[src/rtl/aes_enc_core_if.sv]
// Block and round-key handshake between the AES encrypt core and its neighbours.
// master: front end / key schedule / output formatter side; slave: the core.
interface aes_enc_core_if;
  logic         in_valid;
  logic         in_ready;
  logic [127:0] din;
  logic [3:0]   rk_idx;
  logic [127:0] rk;
  logic         out_valid;
  logic         out_ready;
  logic [127:0] dout;

  modport master (
    output in_valid, din, rk, out_ready,
    input  in_ready, rk_idx, out_valid, dout
  );

  modport slave (
    input  in_valid, din, rk, out_ready,
    output in_ready, rk_idx, out_valid, dout
  );
endinterface

[src/rtl/aes_enc_core.sv]
// aes_enc_core: iterative AES-128 encryptor, initial AddRoundKey then one round per clock.
// Defining AES_ENC_ABORT_EN adds an abort input that cancels a block in RUN or DONE.
//   state | meaning
//   IDLE  | waiting for a plaintext block, rk_idx=0
//   RUN   | applying round round_q with the key fetched at rk_idx=round_q
//   DONE  | ciphertext presented on dout until out_ready
module aes_enc_core (
  input logic clk,
  input logic rst_n,
`ifdef AES_ENC_ABORT_EN
  input logic abort,
`endif
  aes_enc_core_if.slave bus
);
  typedef enum logic [1:0] {IDLE, RUN, DONE} fsm_t;

  localparam logic [2047:0] SBOX = {
    128'h637c777bf26b6fc53001672bfed7ab76, 128'hca82c97dfa5947f0add4a2af9ca472c0,
    128'hb7fd9326363ff7cc34a5e5f171d83115, 128'h04c723c31896059a071280e2eb27b275,
    128'h09832c1a1b6e5aa0523bd6b329e32f84, 128'h53d100ed20fcb15b6acbbe394a4c58cf,
    128'hd0efaafb434d338545f9027f503c9fa8, 128'h51a3408f929d38f5bcb6da2110fff3d2,
    128'hcd0c13ec5f974417c4a77e3d645d1973, 128'h60814fdc222a908846eeb814de5e0bdb,
    128'he0323a0a4906245cc2d3ac629195e479, 128'he7c8376d8dd54ea96c56f4ea657aae08,
    128'hba78252e1ca6b4c6e8dd741f4bbd8b8a, 128'h703eb5664803f60e613557b986c11d9e,
    128'he1f8981169d98e949b1e87e9ce5528df, 128'h8ca1890dbfe6426841992d0fb054bb16
  };

  fsm_t         st_q, st_d;
  logic [127:0] state_q, state_d;
  logic [3:0]   round_q, round_d;
  logic         kill;

`ifdef AES_ENC_ABORT_EN
  assign kill = abort;
`else
  assign kill = 1'b0;
`endif

  function automatic logic [7:0] sbox(input logic [7:0] b);
    return SBOX[2047 - 8*b -: 8];
  endfunction

  function automatic logic [7:0] xt(input logic [7:0] b);
    return {b[6:0], 1'b0} ^ (b[7] ? 8'h1b : 8'h00);
  endfunction

  // Byte (r,c) lives at bits [127-8*(r+4c) -: 8]; forward ShiftRows reads column (c+r) mod 4.
  function automatic logic [127:0] enc_round(input logic [127:0] s, input logic last);
    logic [127:0] t;
    logic [127:0] m;
    logic [7:0]   a0, a1, a2, a3;
    for (int c = 0; c < 4; c++)
      for (int r = 0; r < 4; r++)
        t[127-8*(r+4*c) -: 8] = sbox(s[127-8*(r+4*((c+r)%4)) -: 8]);
    for (int c = 0; c < 4; c++) begin
      a0 = t[127-32*c -: 8];
      a1 = t[119-32*c -: 8];
      a2 = t[111-32*c -: 8];
      a3 = t[103-32*c -: 8];
      m[127-32*c -: 32] = {xt(a0) ^ xt(a1) ^ a1 ^ a2 ^ a3,
                           a0 ^ xt(a1) ^ xt(a2) ^ a2 ^ a3,
                           a0 ^ a1 ^ xt(a2) ^ xt(a3) ^ a3,
                           xt(a0) ^ a0 ^ a1 ^ a2 ^ xt(a3)};
    end
    return last ? t : m;
  endfunction

  always_comb begin
    st_d          = st_q;
    state_d       = state_q;
    round_d       = round_q;
    bus.in_ready  = 1'b0;
    bus.out_valid = 1'b0;
    bus.rk_idx    = 4'd0;
    case (st_q)
      IDLE: begin
        bus.in_ready = rst_n;
        if (bus.in_valid && !kill) begin
          state_d = bus.din ^ bus.rk;
          round_d = 4'd1;
          st_d    = RUN;
        end
      end
      RUN: begin
        bus.rk_idx = round_q;
        state_d    = enc_round(state_q, round_q == 4'd10) ^ bus.rk;
        if (round_q == 4'd10) st_d = DONE;
        else                  round_d = round_q + 4'd1;
      end
      DONE: begin
        bus.out_valid = rst_n;
        if (bus.out_ready) st_d = IDLE;
      end
      default: st_d = IDLE;
    endcase
    // abort outranks both round progress and out_ready
    if (kill && st_q != IDLE) begin
      st_d    = IDLE;
      state_d = state_q;
      round_d = 4'd0;
    end
  end

  always_ff @(posedge clk) begin
    if (!rst_n) begin
      st_q    <= IDLE;
      state_q <= '0;
      round_q <= '0;
    end else begin
      st_q    <= st_d;
      state_q <= state_d;
      round_q <= round_d;
    end
  end

  assign bus.dout = state_q;
endmodule

[src/flat_wrapper.sv]
// flat-port wrapper written by rule: the top's interface ports become plain ports
module aes_enc_core_flat 
  (clk, rst_n, bus_in_valid, bus_din, bus_rk, bus_out_ready, bus_in_ready, bus_rk_idx, bus_out_valid, bus_dout);
  aes_enc_core_if bus_i ();
  input logic clk;
  input logic rst_n;
  input wire logic [$bits(bus_i.in_valid)-1:0] bus_in_valid;
  input wire logic [$bits(bus_i.din)-1:0] bus_din;
  input wire logic [$bits(bus_i.rk)-1:0] bus_rk;
  input wire logic [$bits(bus_i.out_ready)-1:0] bus_out_ready;
  output wire logic [$bits(bus_i.in_ready)-1:0] bus_in_ready;
  output wire logic [$bits(bus_i.rk_idx)-1:0] bus_rk_idx;
  output wire logic [$bits(bus_i.out_valid)-1:0] bus_out_valid;
  output wire logic [$bits(bus_i.dout)-1:0] bus_dout;
  assign bus_i.in_valid = bus_in_valid;
  assign bus_i.din = bus_din;
  assign bus_i.rk = bus_rk;
  assign bus_i.out_ready = bus_out_ready;
  assign bus_in_ready = bus_i.in_ready;
  assign bus_rk_idx = bus_i.rk_idx;
  assign bus_out_valid = bus_i.out_valid;
  assign bus_dout = bus_i.dout;
  aes_enc_core u_core (.clk(clk), .rst_n(rst_n), .bus(bus_i));
endmodule
[config.mk]
export PLATFORM = ihp-sg13g2
export DESIGN_NAME = aes_enc_core_flat
export DESIGN_NICKNAME = d
export VERILOG_FILES = /design/src/rtl/aes_enc_core_if.sv /design/src/rtl/aes_enc_core.sv /design/src/flat_wrapper.sv
export SDC_FILE = /design/constraint.sdc
export NUM_CORES = 2
export LEC_CHECK = 0
export ABC_AREA = 1
export BUFFER_PORTS_ARGS = -buffer_cell sg13g2_buf_4
export CORE_UTILIZATION = 60
export CTS_CLUSTER_DIAMETER = 100
export DETAILED_ROUTE_END_ITERATION = 10
export HOLD_SLACK_MARGIN = 0.05
export PLACE_DENSITY_LB_ADDON = 0.1
export SETUP_SLACK_MARGIN = 0.3
export SYNTH_ARGS = -nofsm -noshare
export SYNTH_HDL_FRONTEND = slang
export SYNTH_SLANG_ARGS = --single-unit
[constraint.sdc]
create_clock -name clk -period 4.4 [get_ports clk]
set_input_delay 0.44 -clock clk [delete_from_list [all_inputs] [get_ports clk]]
set_output_delay 0.44 -clock clk [all_outputs]
set_load 0.02 [all_outputs]
[ihp-sg13g2_excerpts/config.mk]
# From ihp-sg13g2/config.mk (excerpt)
# A value set with ?= is a default, which the design's own settings replace.
export DONT_USE_CELLS += \
sg13g2_lgcp_1 \
sg13g2_sighold \
sg13g2_slgcp_1 \
sg13g2_dfrbp_2
export IO_PLACER_V ?= Metal2
export IO_PLACER_H ?= Metal3
export MIN_ROUTING_LAYER    ?= Metal2
export MAX_ROUTING_LAYER    ?= Metal5
[ihp-sg13g2_excerpts/tech.lef]
# From ihp-sg13g2/lef/sg13g2_tech.lef (excerpt)
LAYER Metal1
  TYPE ROUTING ;
  DIRECTION HORIZONTAL ;
  PITCH 0.42 ;
  WIDTH 0.16 ;
END Metal1
LAYER Metal2
  TYPE ROUTING ;
  DIRECTION VERTICAL ;
  PITCH 0.48 ;
  WIDTH 0.20 ;
END Metal2
LAYER Metal3
  TYPE ROUTING ;
  DIRECTION HORIZONTAL ;
  PITCH 0.42 ;
  WIDTH 0.20 ;
END Metal3
LAYER Metal4
  TYPE ROUTING ;
  DIRECTION VERTICAL ;
  PITCH 0.48 ;
  WIDTH 0.20 ;
END Metal4
LAYER Metal5
  TYPE ROUTING ;
  DIRECTION HORIZONTAL ;
  PITCH 0.42 ;
  WIDTH 0.20 ;
END Metal5
# From ihp-sg13g2/lef/sg13g2_stdcell.lef (excerpt)
SITE CoreSite
  CLASS CORE ;
  SIZE 0.48 BY 3.78 ;
END CoreSite
[ihp-sg13g2_excerpts/setRC.tcl]
# From ihp-sg13g2/setRC.tcl (excerpt)
# Resistance in kohm and capacitance in pF, per um of wire. Final timing uses extracted values instead.
set_layer_rc -layer Metal2 -resistance 2.53519E-03 -capacitance 1.69121E-04
set_layer_rc -layer Metal3 -resistance 1.54329E-03 -capacitance 1.82832E-04
set_layer_rc -layer Metal4 -resistance 6.31424E-04 -capacitance 1.66454E-04
set_layer_rc -layer Metal5 -resistance 6.84051E-04 -capacitance 8.57431E-05
set_wire_rc -signal -resistance 2.07259E-03 -capacitance 1.73072E-04
set_wire_rc -clock -resistance 2.48603E-03 -capacitance 1.44812E-04
[ihp-sg13g2_excerpts/cells.lib]
/* Excerpt of the cell library that the flow read, with its values unchanged. It holds, for a
   selection of cell families, the type with the most total area after synthesis. It also covers
   part of the worst setup path after synthesis. Some of that path's arcs have their delay table,
   with only the index points near the path's slews and loads. Other cells, attributes and tables
   are omitted. */
/* ihp-sg13g2/lib/sg13g2_stdcell_typ_1p20V_25C.lib */
library (sg13g2_stdcell_typ_1p20V_25C) {
  delay_model : table_lookup;
  capacitive_load_unit (1,pf);
  leakage_power_unit : "1pW";
  time_unit : "1ns";
  voltage_unit : "1V";
  nom_temperature : 25;
  nom_voltage : 1.2;
  operating_conditions (sg13g2_stdcell_typ_1p20V_25C) {
    process : 1;
    temperature : 25;
    voltage : 1.2;
  }
  lu_table_template (TIMING_DELAY_7x7ds1) {
    variable_1 : input_net_transition;
    variable_2 : total_output_net_capacitance;
  }
  cell (sg13g2_a21oi_1) {
    area : 9.072;
    cell_leakage_power : 114.477;
    pin (Y) {
      direction : "output";
      function : "!((A1*A2)+B1)";
    }
    pin (A1) {
      direction : "input";
      capacitance : 0.00301392;
    }
    pin (A2) {
      direction : "input";
      capacitance : 0.00304949;
    }
    pin (B1) {
      direction : "input";
      capacitance : 0.00287829;
    }
  }
  cell (sg13g2_buf_16) {
    area : 45.36;
    pin (X) {
      direction : "output";
      function : "A";
      timing () {
        related_pin : "A";
        timing_sense : positive_unate;
        timing_type : combinational;
        cell_rise (TIMING_DELAY_7x7ds1) {
          index_1 ("0.0186, 0.0966, 0.174");
          index_2 ("0.001, 0.3744, 0.624");
          values ( \
            "0.0559696, 0.129942, 0.174003", \
            "0.09361, 0.168776, 0.212744", \
            "0.118026, 0.195208, 0.238981" \
          );
        }
      }
    }
    pin (A) {
      direction : "input";
      capacitance : 0.0170499;
    }
  }
  cell (sg13g2_buf_8) {
    area : 23.5872;
    cell_leakage_power : 692.69;
    pin (X) {
      direction : "output";
      function : "A";
    }
    pin (A) {
      direction : "input";
      capacitance : 0.00856578;
    }
  }
  cell (sg13g2_dfrbpq_1) {
    area : 48.9888;
    pin (Q) {
      direction : "output";
      function : "IQ";
      timing () {
        related_pin : "CLK";
        timing_sense : non_unate;
        timing_type : rising_edge;
        cell_rise (TIMING_DELAY_7x7ds1) {
          index_1 ("0.0186, 0.0966, 0.174");
          index_2 ("0.0234, 0.039, 0.0648");
          values ( \
            "0.221556, 0.264872, 0.336742", \
            "0.259702, 0.303134, 0.374646", \
            "0.28525, 0.328671, 0.400172" \
          );
        }
      }
    }
    pin (CLK) {
      direction : "input";
      capacitance : 0.00276968;
    }
    pin (D) {
      direction : "input";
      capacitance : 0.00141962;
    }
    pin (RESET_B) {
      direction : "input";
      capacitance : 0.00508666;
    }
    ff (IQ,IQN) {
      clear : "RESET_B'";
      clocked_on : "CLK";
      next_state : "D";
    }
  }
  cell (sg13g2_inv_16) {
    area : 34.4736;
    pin (Y) {
      direction : "output";
      function : "!(A)";
      timing () {
        related_pin : "A";
        timing_sense : negative_unate;
        timing_type : combinational;
        cell_fall (TIMING_DELAY_7x7ds1) {
          index_1 ("0.0186, 0.0966");
          index_2 ("0.001, 0.3744");
          values ( \
            "0.0189125, 0.0758374", \
            "0.0346355, 0.121172" \
          );
        }
      }
    }
    pin (A) {
      direction : "input";
      capacitance : 0.0435406;
    }
  }
  cell (sg13g2_nand2_1) {
    area : 7.2576;
    cell_leakage_power : 81.2456;
    pin (Y) {
      direction : "output";
      function : "!(A*B)";
    }
    pin (A) {
      direction : "input";
      capacitance : 0.00288593;
    }
    pin (B) {
      direction : "input";
      capacitance : 0.00297812;
    }
  }
  cell (sg13g2_nand2_2) {
    area : 10.8864;
    pin (Y) {
      direction : "output";
      function : "!(A*B)";
      timing () {
        related_pin : "A";
        timing_sense : negative_unate;
        timing_type : combinational;
        cell_rise (TIMING_DELAY_7x7ds1) {
          index_1 ("0.0186, 0.0966, 0.174");
          index_2 ("0.001, 0.0468");
          values ( \
            "0.0204448, 0.0866931", \
            "0.0389719, 0.129352", \
            "0.0479238, 0.162963" \
          );
        }
      }
    }
    pin (A) {
      direction : "input";
      capacitance : 0.00559162;
    }
    pin (B) {
      direction : "input";
      capacitance : 0.00571313;
    }
  }
  cell (sg13g2_nor2b_2) {
    area : 12.7008;
    pin (Y) {
      direction : "output";
      function : "!(A+!B_N)";
      timing () {
        related_pin : "A";
        timing_sense : negative_unate;
        timing_type : combinational;
        cell_rise (TIMING_DELAY_7x7ds1) {
          index_1 ("0.0186, 0.0966");
          index_2 ("0.001, 0.0468, 0.078");
          values ( \
            "0.0307219, 0.166918, 0.257092", \
            "0.0513053, 0.202243, 0.292557" \
          );
        }
      }
    }
    pin (A) {
      direction : "input";
      capacitance : 0.00567165;
    }
    pin (B_N) {
      direction : "input";
      capacitance : 0.00268047;
    }
  }
  cell (sg13g2_xnor2_1) {
    area : 14.5152;
    pin (Y) {
      direction : "output";
      function : "!(A^B)";
      timing () {
        related_pin : "B";
        timing_sense : non_unate;
        timing_type : combinational;
        cell_rise (TIMING_DELAY_7x7ds1) {
          index_1 ("0.0186, 0.0966, 0.174");
          index_2 ("0.001, 0.0234");
          values ( \
            "0.04714, 0.18021", \
            "0.0754391, 0.216223", \
            "0.0931871, 0.250497" \
          );
        }
      }
    }
    pin (A) {
      direction : "input";
      capacitance : 0.00562179;
    }
    pin (B) {
      direction : "input";
      capacitance : 0.00508831;
    }
  }
}
### Use of the excerpt's cells after synthesis

Instances and area:

| cell type | number | area of all instances (sq um) |
|---|---|---|
| nand2_1 | 4056 | 29436.8 |
| a21oi_1 | 1343 | 12183.7 |
| buf_8 | 390 | 9199.0 |
| nand2_2 | 799 | 8698.2 |
| dfrbpq_1 | 134 | 6564.5 |
| buf_16 | 108 | 4898.9 |
| xnor2_1 | 283 | 4107.8 |
| nor2b_2 | 18 | 228.6 |
| inv_16 | 6 | 206.8 |
| other types (29) | 5821 | 52787.8 |
| total | 12958 | 128312.2 |

### Cell delays on the worst setup path before layout

No wires, ideal clock.

| launch | value |
|---|---|
| kind | flip-flop to flip-flop |
| clock arrival at the launching flip-flop | 0.0000 ns |

Arc by arc:

| cell type | timing arc | edges | input slew (ns) | load (pF) | arc delay (ns) | arrival at the output (ns) |
|---|---|---|---|---|---|---|
| dfrbpq_1 | CLK->Q | rise->rise | 0.0000 | 0.0373 | 0.2511 | 0.2511 |
| buf_16 | A->X | rise->rise | 0.1589 | 0.0768 | 0.1289 | 0.3800 |
| inv_16 | A->Y | rise->fall | 0.0389 | 0.0310 | 0.0282 | 0.4082 |
| nand2_2 | B->Y | fall->rise | 0.0170 | 0.0087 | 0.0351 | 0.4433 |
| buf_8 | A->X | rise->rise | 0.0306 | 0.0301 | 0.0731 | 0.5164 |
| nand2_2 | A->Y | rise->fall | 0.0289 | 0.0084 | 0.0473 | 0.5637 |
| buf_8 | A->X | fall->fall | 0.0392 | 0.0232 | 0.0807 | 0.6444 |
| nand2_2 | A->Y | fall->rise | 0.0250 | 0.0087 | 0.0334 | 0.6778 |
| buf_8 | A->X | rise->rise | 0.0320 | 0.0318 | 0.0744 | 0.7523 |
| nand2_2 | A->Y | rise->fall | 0.0298 | 0.0139 | 0.0599 | 0.8121 |
| inv_4 | A->Y | fall->rise | 0.0545 | 0.0149 | 0.0354 | 0.8476 |
| nand2_2 | A->Y | rise->fall | 0.0291 | 0.0083 | 0.0472 | 0.8947 |
| [... 3 more ...] | - | - | - | - | - | - |
| nand2_2 | A->Y | rise->fall | 0.0375 | 0.0055 | 0.0432 | 1.1078 |
| nand2_2 | B->Y | fall->rise | 0.0351 | 0.0057 | 0.0369 | 1.1447 |
| nand2_2 | A->Y | rise->fall | 0.0296 | 0.0135 | 0.0590 | 1.2036 |
| buf_8 | A->X | fall->fall | 0.0553 | 0.0434 | 0.0956 | 1.2992 |
| xnor2_1 | B->Y | fall->rise | 0.0328 | 0.0152 | 0.1378 | 1.4371 |
| nand2_2 | B->Y | rise->fall | 0.1583 | 0.0058 | 0.0812 | 1.5183 |
| nand3_1 | B->Y | fall->rise | 0.0481 | 0.0031 | 0.0465 | 1.5648 |
| nand3_1 | B->Y | rise->fall | 0.0405 | 0.0083 | 0.1057 | 1.6705 |
| nand2_2 | A->Y | fall->rise | 0.0938 | 0.0057 | 0.0475 | 1.7180 |
| nand2b_2 | B->Y | rise->fall | 0.0382 | 0.0026 | 0.0366 | 1.7546 |
| nor2b_2 | B_N->Y | fall->fall | 0.0251 | 0.0055 | 0.0790 | 1.8336 |
| nor2b_2 | A->Y | fall->rise | 0.0267 | 0.0014 | 0.0341 | 1.8677 |

| at the end point | value |
|---|---|
| arrival | 1.8677 ns |
| data required time | 4.2824 ns |
| slack | 2.4146 ns |

==> metrics <==
Final Cell Area ~120000 µm²; TNS Setup 0 ns; Vias between 90000 and 100k; tap cells 0; clk sinks between 100 and 150; Synth Warn # 1; critical path fanouts, max 8; TritonCTS Buffers a little under 50; vias in the first global route about 87000; commonest non-fill, non-tap cells in the layout nand2_1, nand3_1, a21oi_1, nor2_1, buf_1; Worst Setup Start Kind flip-flop; WP data arrival 3.61 ns; Layout Cells excl Fill 13310; largest net degree at the start of global routing 17; area added between synthesis and finish -4.850%; num rows between 100 and 150; commonest non-fill, non-tap cell in the layout nand2_1; Placed Area ~120000 µm²; Power Density approximately 220 nW/µm²; TritonCTS clock tree done; CP dominant cell by count nand2_1; worst clock skew between 0.015 and 0.02 ns; Final Wtd Congestion 0.7372; measured slew at the worst slew-check pin ~0.74 ns; nature of the critical path endpoint flip-flop; Die X ~500 µm; setup violators final 0; Mean Syn Cell Area 9.903 µm²; Routed Antenna Nets 0; root buffer cell buf_16; DRC 0; total routed wirelength approximately 440000 µm; Core Area ~210000 µm²; unrepaired setup endpoints after global routing false; CTS clk-pin slew, worst paths approximately 0.020 ns; nets 13560; All-Layer GR Usage 21.70%; hpwl dp 364500 µm; total of max-cap violations 0; clk buf depth 3; DP Cell Count between 10000 and 15000; Final Hold Viols 0; post-synthesis sequential area ratio 5.116%; Yosys top cell by area nand2_1; Setup Buffers After CTS 0; Post-Syn Area approximately 130000 µm²; worst hold path type in2reg; Resized cells post-CTS 0; H-tree Lvls 5; fin crit period 3.414 ns; outcome finished, violations left; Port Buffers 393; Slew headroom 70.41%; initial DRC count roughly 12000; global-route wire length before repair 633500 µm; worst skew pair latency ~0.33 ns; first-pass iteration count of the detailed router 6; number of distinct library cells after synthesis 38; crit path cell chain buf_1 > buf_1 > nor2_1 > nor2_2 > nand2_1 > nand2_1 > nand2_1 > nand2_1 > nand2_2 > nand2_1 > nand2b_1 > nand2_2 > buf_1 > xor2_1 > xnor2_1 > nand2b_1 > nand2_2 > nand3_1 > nand2_1 > nor2_1 > nor2_1; failing checks fanout limit; Final WS setup between 0.9 and 1 ns; Place WS roughly 1.2 ns; FF+latch count, synth approximately 130; post-synthesis cell count 12960; Synth top area share approximately 23%; DIE AREA approximately 250000 µm²; initial antenna violation count 0; CP peak stage delay around 0.52 ns; proportion of layout cells with a drive suffix above 1 about 15%; Worst Path Required about 4.6 ns; synth top area cells nand2_1, nand3_1, a21oi_1, buf_8, nand2_2; Max Fclk around 290 MHz; Routed wire per std cell approximately 33 µm; Final Cycle Share just under 80%; die height around 500 µm; max-fanout violation count 1; grt total ovfl 0; Slew Limit Fails 0; number of buffers inserted by hold repair at cts 0; initial core utilization approximately 61%; Leakage 5988 nW; I/O pin total 394; slowest stage cell, crit path nor2_1; Finished Core Util 57.81%; maximum VDD drop just under 30000 µV; critical path class reg2reg; Ant. Diodes 0; detailed-route vias per instance just over 7
## power by group
| group | total [W] | internal, W | switching (W) |
|---|---|---|---|
| Combinational | 0.0225 | 0.00708 | 0.0154 |
| Clock | 0.00230 | 0.00162 | 0.000678 |
| Sequential | 0.00222 | 0.00193 | 0.000294 |
## cell type report
class / count / area [µm²]
sequential: 134 / 6565
fill: 13440 / 89110
timing repair buffer: 1353 / 12690
tie: 134 / 972.5
clock buffer: 49 / 2223
clock inverter: 6 / 32.66
multi-input combinational: 10910 / 94560
inverter: 718 / 5055
## stage by stage
| step | hold WS (ns) | power [W] |
|---|---|---|
| floorplan | 0.2719 | 0.02038 |
| global placement | 0.2878 | 0.02352 |
| detailed placement | 0.2992 | 0.02371 |
| CTS | 0.1689 | 0.02611 |
| global route | 0.1989 | 0.02872 |
| finish | 0.2988 | 0.02698 |
## cell families (layout without fill, tap and decap cells)
family	Yosys count	count (layout)	share of synthesized area [%]
other	1	134	0.005656
AOI/OAI and AO/OA	2304	2304	16.85
and+or+nand+nor	8310	8310	53.48
buffers and inverters	1912	2126	21.19
xor gates and xnor gates	297	297	3.360
DFF	134	134	5.116
## worst max-delay path: cells and delay by family (launching register included)
kind / cells / cell delay (ns)
XOR/XNOR: 2 / 0.42
buffers and inverters: 3 / 0.64
flip-flops: 1 / 0.17
AND/OR/NAND/NOR: 16 / 2.03
## state kept, by name, indices dropped and copies added, names as in the netlist
signal	count
u_core.bus.dout	128
u_core.st_q	2
u_core.round_q	4
## cell usage after synthesis
| library cell | n |
|---|---|
| nand2_1 | 4056 |
| nand3_1 | 1434 |
| a21oi_1 | 1343 |
| nor2_1 | 1102 |
| nand2_2 | 799 |
| o21ai_1 | 720 |
| inv_1 | 462 |
| buf_8 | 390 |
| nor2_2 | 364 |
| buf_4 | 342 |
| xnor2_1 | 283 |
| buf_2 | 253 |
| nand2b_1 | 190 |
| a22oi_1 | 153 |
| inv_2 | 151 |
| dfrbpq_1 | 134 |
| nor3_1 | 118 |
| buf_16 | 108 |
| buf_1 | 95 |
| nor2b_1 | 93 |
| inv_4 | 77 |
| a21oi_2 | 67 |
| nand3b_1 | 64 |
| inv_8 | 22 |
| and2_1 | 20 |
| nand4_1 | 19 |
| nor2b_2 | 18 |
| a21o_1 | 16 |
| nand2b_2 | 15 |
| xor2_1 | 14 |
| dlygate4sd2_1 | 6 |
| inv_16 | 6 |
| a221oi_1 | 5 |
| and3_1 | 5 |
| nor3_2 | 5 |
| nor4_1 | 5 |
| or2_1 | 3 |
| tiehi | 1 |
## routing by layer
| layer | routed length (µm) | vias to the layer above | part of all wire, % | track usage [%] |
|---|---|---|---|---|
| Metal5 | 12970 | - | 3.0 | 1.257 |
| Metal2 | 156300 | 41540 | 36 | 46.10 |
| Metal3 | 189000 | 9512 | 43 | 34.84 |
| Metal1 | - | 42070 | - | - |
| Metal4 | 76860 | 1125 | 18 | 5.958 |
## final timing paths
kind                                to                 from  slack [ns]  cells past startpoint
setup reg to reg  u_core.bus.dout[113]  u_core.bus.dout[80]        0.99                     21
hold reg to reg      u_core.round_q[3]    u_core.round_q[3]        0.31                      2
hold / removal    u_core.bus.dout[104]          bus_rk[104]        0.30                      3
setup / recovery  u_core.bus.dout[113]  u_core.bus.dout[80]        0.99                     21
(Power assumes the default switching activity.)
